[src/rtl/data_package_pkg.sv]
// Shared definitions for the multi-channel data packager: FSM encoding and a
// constant-evaluable ceiling log2 used to size the channel-type field.
package data_package_pkg;

    typedef enum logic [1:0] {
        IDLE  = 2'd0,
        FILL  = 2'd1,
        DRAIN = 2'd2
    } state_e;

    // Ceiling log2 for elaboration-time width computation (clog2(1) = 0).
    function automatic int unsigned clog2(input int unsigned value);
        int unsigned res;
        res = 0;
        while ((32'd1 << res) < value) begin
            res = res + 1;
        end
        return res;
    endfunction

endpackage

[src/rtl/pkg_chan_buf.sv]
// One channel store: a small FIFO with asynchronous read of the head word.
module pkg_chan_buf #(
    parameter int unsigned DATA_WIDTH = 8,
    parameter int unsigned ADDR_WIDTH = 7
) (
    input  logic                  clk,
    input  logic                  rst,
    input  logic                  clr_i,
    input  logic                  wr_en_i,
    input  logic [DATA_WIDTH-1:0] wr_data_i,
    input  logic                  rd_en_i,
    output logic [DATA_WIDTH-1:0] rd_data_o,
    output logic [ADDR_WIDTH:0]   count_o,
    output logic                  empty_o,
    output logic                  full_o
);

    localparam int unsigned DEPTH = 1 << ADDR_WIDTH;
    localparam int unsigned CNT_W = ADDR_WIDTH + 1;

    logic [DATA_WIDTH-1:0] mem_q [DEPTH];
    logic [ADDR_WIDTH-1:0] wr_ptr_q;
    logic [ADDR_WIDTH-1:0] rd_ptr_q;
    logic [CNT_W-1:0]      count_q;
    logic                  wr_ok;
    logic                  rd_ok;

    assign full_o    = (count_q == CNT_W'(DEPTH));
    assign empty_o   = (count_q == '0);
    assign wr_ok     = wr_en_i & ~full_o;
    assign rd_ok     = rd_en_i & ~empty_o;
    assign rd_data_o = mem_q[rd_ptr_q];
    assign count_o   = count_q;

    // Pointer and occupancy bookkeeping; cleared at burst end or reset.
    always_ff @(posedge clk) begin
        if (rst || clr_i) begin
            wr_ptr_q <= '0;
            rd_ptr_q <= '0;
            count_q  <= '0;
        end else begin
            if (wr_ok) wr_ptr_q <= wr_ptr_q + ADDR_WIDTH'(1);
            if (rd_ok) rd_ptr_q <= rd_ptr_q + ADDR_WIDTH'(1);
            case ({wr_ok, rd_ok})
                2'b10:   count_q <= count_q + CNT_W'(1);
                2'b01:   count_q <= count_q - CNT_W'(1);
                default: count_q <= count_q;
            endcase
        end
    end

    // Storage array; contents survive reset.
    always_ff @(posedge clk) begin
        if (wr_ok) mem_q[wr_ptr_q] <= wr_data_i;
    end

endmodule

[src/rtl/data_package_mc.sv]
// Burst packager: collects words into per-type channels, then drains them
// highest channel first, FIFO within a channel, reporting the burst size.
module data_package_mc
    import data_package_pkg::*;
#(
    parameter  int unsigned DATA_WIDTH = 8,
    parameter  int unsigned ADDR_WIDTH = 7,
    parameter  int unsigned CH_NUM     = 4,
    localparam int unsigned TYPE_WIDTH = clog2(CH_NUM),
    localparam int unsigned NUM_WIDTH  = ADDR_WIDTH + TYPE_WIDTH + 1
) (
    input  logic                  clk,
    input  logic                  rst,
    input  logic                  wen,
    input  logic [DATA_WIDTH-1:0] pkg_in,
    input  logic [TYPE_WIDTH-1:0] pkg_type,
    input  logic                  pkg_rdy,
    output logic [DATA_WIDTH-1:0] pkg_out,
    output logic                  pkg_out_vld,
    output logic [TYPE_WIDTH-1:0] pkg_out_type,
    output logic [NUM_WIDTH-1:0]  pkg_num,
    output logic                  pkg_num_vld,
    output logic                  busy,
    output logic                  ovf
);

    state_e                state_q, state_d;
    logic [NUM_WIDTH-1:0]  pkg_num_q, pkg_num_d;
    logic                  pkg_num_vld_q, pkg_num_vld_d;
    logic                  ovf_q, ovf_d;

    logic [CH_NUM-1:0]     wr_en, rd_en, empty, full;
    logic [DATA_WIDTH-1:0] rd_data [CH_NUM];
    logic [ADDR_WIDTH:0]   count   [CH_NUM];

    logic                  drain_c, accept_c, type_ok_c, tgt_full_c, drop_c;
    logic                  any_c, clr_c;
    logic [TYPE_WIDTH-1:0] sel_c;
    logic [NUM_WIDTH-1:0]  total_c;

    assign drain_c   = (state_q == DRAIN);
    assign accept_c  = wen & ((state_q == IDLE) | (state_q == FILL));
    assign type_ok_c = (32'(pkg_type) < CH_NUM);
    assign drop_c    = accept_c & (~type_ok_c | tgt_full_c);

    // Channel stores with write steering and read-side priority grant.
    for (genvar g = 0; g < CH_NUM; g++) begin : g_chan
        assign wr_en[g] = accept_c & type_ok_c & (pkg_type == TYPE_WIDTH'(g));
        assign rd_en[g] = drain_c & pkg_rdy & any_c & (sel_c == TYPE_WIDTH'(g));

        pkg_chan_buf #(
            .DATA_WIDTH (DATA_WIDTH),
            .ADDR_WIDTH (ADDR_WIDTH)
        ) u_buf (
            .clk       (clk),
            .rst       (rst),
            .clr_i     (clr_c),
            .wr_en_i   (wr_en[g]),
            .wr_data_i (pkg_in),
            .rd_en_i   (rd_en[g]),
            .rd_data_o (rd_data[g]),
            .count_o   (count[g]),
            .empty_o   (empty[g]),
            .full_o    (full[g])
        );
    end

    // Highest non-empty channel wins; also totals occupancy and looks up target fullness.
    always_comb begin
        sel_c      = '0;
        any_c      = 1'b0;
        total_c    = '0;
        tgt_full_c = 1'b0;
        for (int i = 0; i < CH_NUM; i++) begin
            if (!empty[i]) begin
                sel_c = TYPE_WIDTH'(i);
                any_c = 1'b1;
            end
            total_c = total_c + NUM_WIDTH'(count[i]);
            if (pkg_type == TYPE_WIDTH'(i)) tgt_full_c = full[i];
        end
    end

    // State and status registers.
    always_ff @(posedge clk) begin
        if (rst) begin
            state_q       <= IDLE;
            pkg_num_q     <= '0;
            pkg_num_vld_q <= 1'b0;
            ovf_q         <= 1'b0;
        end else begin
            state_q       <= state_d;
            pkg_num_q     <= pkg_num_d;
            pkg_num_vld_q <= pkg_num_vld_d;
            ovf_q         <= ovf_d;
        end
    end

    // Next-state: a dropped first write still opens the burst and flags ovf.
    always_comb begin
        state_d       = state_q;
        pkg_num_d     = pkg_num_q;
        pkg_num_vld_d = pkg_num_vld_q;
        ovf_d         = ovf_q;
        clr_c         = 1'b0;
        case (state_q)
            IDLE: begin
                if (wen) begin
                    state_d = FILL;
                    ovf_d   = drop_c;
                end
            end
            FILL: begin
                if (drop_c) ovf_d = 1'b1;
                if (!wen) begin
                    if (total_c == '0) begin
                        state_d = IDLE;
                    end else begin
                        state_d       = DRAIN;
                        pkg_num_d     = total_c;
                        pkg_num_vld_d = 1'b1;
                    end
                end
            end
            DRAIN: begin
                if (pkg_rdy && (total_c == NUM_WIDTH'(1))) begin
                    state_d       = IDLE;
                    pkg_num_d     = '0;
                    pkg_num_vld_d = 1'b0;
                    clr_c         = 1'b1;
                end
            end
            default: state_d = IDLE;
        endcase
    end

    // Head word of the granted channel is shown only while draining.
    always_comb begin
        pkg_out      = '0;
        pkg_out_type = '0;
        if (drain_c) begin
            pkg_out      = rd_data[sel_c];
            pkg_out_type = sel_c;
        end
    end

    assign pkg_out_vld = drain_c;
    assign busy        = drain_c;
    assign pkg_num     = pkg_num_q;
    assign pkg_num_vld = pkg_num_vld_q;
    assign ovf         = ovf_q;

endmodule

[config.mk]
export PLATFORM = ihp-sg13g2
export DESIGN_NAME = data_package_mc
export DESIGN_NICKNAME = d
export VERILOG_FILES = /design/src/rtl/data_package_pkg.sv /design/src/rtl/pkg_chan_buf.sv /design/src/rtl/data_package_mc.sv
export SDC_FILE = /design/constraint.sdc
export NUM_CORES = 2
export LEC_CHECK = 0
export BUFFER_PORTS_ARGS = -buffer_cell sg13g2_buf_1
export CORE_MARGIN = 20
export CORE_UTILIZATION = 41
export CTS_CLUSTER_DIAMETER = 40
export DETAILED_ROUTE_END_ITERATION = 10
export MAX_ROUTING_LAYER = Metal4
export PLACE_DENSITY = 0.63
export SYNTH_ARGS = -nofsm -noshare
export SYNTH_HDL_FRONTEND = slang
export SYNTH_SLANG_ARGS = --single-unit
[constraint.sdc]
create_clock -name clk -period 5.2 [get_ports clk]
set_input_delay 1.04 -clock clk [delete_from_list [all_inputs] [get_ports clk]]
set_output_delay 1.04 -clock clk [all_outputs]
set_load 0.005 [all_outputs]
==> impl_results.md <==
* Pwr Total at 101 mW
* DR WL/cell at 37.9 microns
* P&R area growth vs syn at 27.2%
* CP Capture Type: output port
* Post-CTS Setup Bufs at 0
* Die Y-Extent at 975 microns
* Period minus WS final at 4.73 ns
* Placed cell count at 16,800
* DIE AREA at 950,000 sq um
* CTS Sinks at 4,226
* Prevailing post-synth register cell: dfrbpq_1
* DR pass1 iterations at 7
* Mapped Cells at 12,800
* Mapped cell area at 358,000 sq um
* Failing checks: fanout limit
* CTS buffer count at 1,234
* Synth top area share at 57.8%
* Startpoint class of the critical path: register
* Largest net degree at the start of global routing at 17
* P_int at 85.5 mW
* Fin crit share at 91.1%
* Worst Skew at 0.0527 ns
* Leak at 29,600 nW
* Worst-Margin Slew at 0.907 ns
* Comb pwr share at 1.5%
* Tap cells at 0
* Sequential share of power at 43.7%
* Mux cell area share after synthesis at 35.0%
* Clock power share at 54.8%
* Slew Limit Fails at 0
* Max Freq at 0.211 GHz
* DRT iter0 DRCs at 4,321
* Fin nets at 18,100
* Initial Util at 41.2%
* Area leader, netlist: dfrbpq_1
* IO buf count at 37
* PD cells at 223 nW/um^2
* Main combinational cell family by area after synthesis: multiplexers
* RSZ-0062 raised after global routing: no
* Simple-Gate Fraction of Synth Area at 2.56%
* Routed WL at 712 mm
* Vias in the first global route at 124,000
* Commonest non-fill, non-tap cells in the layout: tiehi (4,226), dfrbpq_1 (4,221), mux2_1 (4,157)
* DR vias/cell at 5.96
* Vias at 112,000
* Final hold slack at 0.291 ns
* Status: complete, but fails checks
* Core area at 869,000 sq um
* Slew margin rel. at 63.8%
* FP Rows at 246
* Final Setup Violations at 0
* I/O pin total at 38
* Slowest CP cell: o21ai_1
* Critical path arrival at 3.69 ns
* Total gr overflow at 0
* Yosys warns at 1
* Fillers at 43,200
* Switch share at 15.7%
* Max_cap viols at 0
* Most common cell after layout, fill and taps aside: tiehi
* Max clock buf depth at 5
* Share of cells above drive strength 1 at 10.4%
* Compound-Gate Fraction of Synth Area at 0.542%
* Synth area leaders: dfrbpq_1 (58%), mux2_1 (21%), mux4_1 (14%)
* Yosys cell types at 37
* Setup Crit Path Kind: register to output port
* Number of synthesized register bits at 4,226
* DRC viols at 0
* Non-Filler Instances at 18,800
* Clock Root Buffer: buf_16
* Cts hold-fix bufs at 0
* First-pass GRT wire length at 1030 mm
* Max IR drop VDD at 11.8 mV
* Chip Width at 975 microns
* Worst path cell trace: buf_2 -> buf_1 -> nor2_1 -> a21oi_1 -> mux4_1 -> nor2b_1 -> a21oi_1 -> o21ai_1 -> nand2_1 -> o21ai_1 -> buf_1
* Post-route ant nets at 0
* Min-delay worst type: register to register
* Post-DP Area at 387,000 sq um
* Footprint of the multi-input gates at 138,000 sq um
* Final estimated routing congestion in global placement at 0.550
* Post-synthesis xor/xnor area fraction at 0.498%
* Req. time, crit path at 4.16 ns
* Max-fanout violation count at 4
* CTS tree: built
* Setup total negative slack at 0 ns
* Total GRT Usage at 12.9%
* Initial antenna violation count at 12
* H-tree Lvls at 8
* Dpl hpwl at 508 mm
* Register area at 207,000 sq um
* Worst skew pair latency at 0.62 ns
* Final instance area at 456,000 sq um
* Sequential-to-total area share from yosys stat at 57.8%
* Final Hold Fails at 0
* Psw at 15.9 mW
* CP max stage delay at 0.47 ns
* Avg Cell Area, Syn at 28.0 sq um
* Critical Path Fanout Max at 8
* Clock transition at path regs at 0.02 ns
==> per-layer routing <==
metal	global-route usage (%)	routed length, microns	vias to the layer above
Metal5	-	0	-
Metal4	0.146	8570	0
Metal3	16.3	334000	912
Metal2	21.6	369000	52300
Metal1	-	-	58700
==> critical path: cells and delay by family (launching register included) <==
| family | cells | cell delay (ns) |
|---|---|---|
| AO/OA/AOI/OAI | 4 | 1.23 |
| buffers and inverters | 3 | 0.71 |
| flip-flops | 1 | 0.39 |
| multiplexers | 1 | 0.32 |
| AND/OR/NAND/NOR | 3 | 0.45 |
==> power groups by stage <==
stage	Clock (mW)	Combinational, mW	Sequential [mW]
after floorplan	0	0.969	44.6
after global placement	0	1.51	44.6
after detailed placement	0	1.50	44.6
after CTS	55.7	1.51	44.3
after global routing	57.3	1.73	44.3
final	55.6	1.54	44.3
==> layout make-up <==
class | count | share of cell area (%)
tie | 4226 | 6.73
antenna | 2 | 0.00239
multi-input combinational | 6935 | 30.3
timing repair buffer | 1418 | 2.39
sequential | 4226 | 45.4
inverter | 41 | 0.0490
clock inverter | 408 | 0.629
clock buffer | 1522 | 14.5
==> repair_timing <==
item,in CTS,in global routing
pin swaps,4,5
gates resized for setup,12,8
setup endpoints to repair,7,6
==> logic make-up (layout without fill, tap and decap cells) <==
logic type             Yosys count  count (layout)
flip-flops                    4226            4226
buffers and inverters         1654            3389
multiplexers                  5466            5466
AO/OA/AOI/OAI                  207             207
AND/OR/NAND/NOR               1139            1139
XOR/XNOR                       123             123
other                            1            4228
==> final timing paths <==
path	from	end	slack [ns]	depth (start not counted)
worst max-delay path	register	pkg_out[3]	0.47	11
worst min-delay path	pkg_num[8]	pkg_num[8]	0.29	2
worst max register to register	g_chan[2].u_buf.count_o[0]	g_chan[2].u_buf.mem_q[84][7]	2.01	10
worst min register to register	pkg_num[8]	pkg_num[8]	0.29	2
==> synth_stat cells (45+ instances only) <==
cell type  count
nor2b_1       45
mux2_1      4157
mux4_1      1309
o21ai_1       91
nor2_1       607
xnor2_1       82
buf_1       1095
dfrbpq_1    4226
buf_2        478
nand2_1      217
nand2b_1      55
a21oi_1       97
nand3_1       77
==> state kept, by name, summed over array words and instances, names as in the netlist, named ones only <==
signal and cells:
g_chan.u_buf.mem_q 4096, g_chan.u_buf.count_o 32, g_chan.u_buf.rd_ptr_q 28, g_chan.u_buf.wr_ptr_q 28
pkg_num 10, state_q 2, ovf 1, pkg_num_vld 1
==> metrics by stage <==
step | setup WS (ns) | utilization, %
6_report | 0.465 | 52.5
5_1_grt | 0.00448 | 52.5
4_1_cts | 0.0168 | 52.5
3_5_place_dp | 0.666 | 44.5
3_3_place_gp | 0.654 | 44.5
2_1_floorplan | 2.29 | -
(Power assumes the default switching activity.)
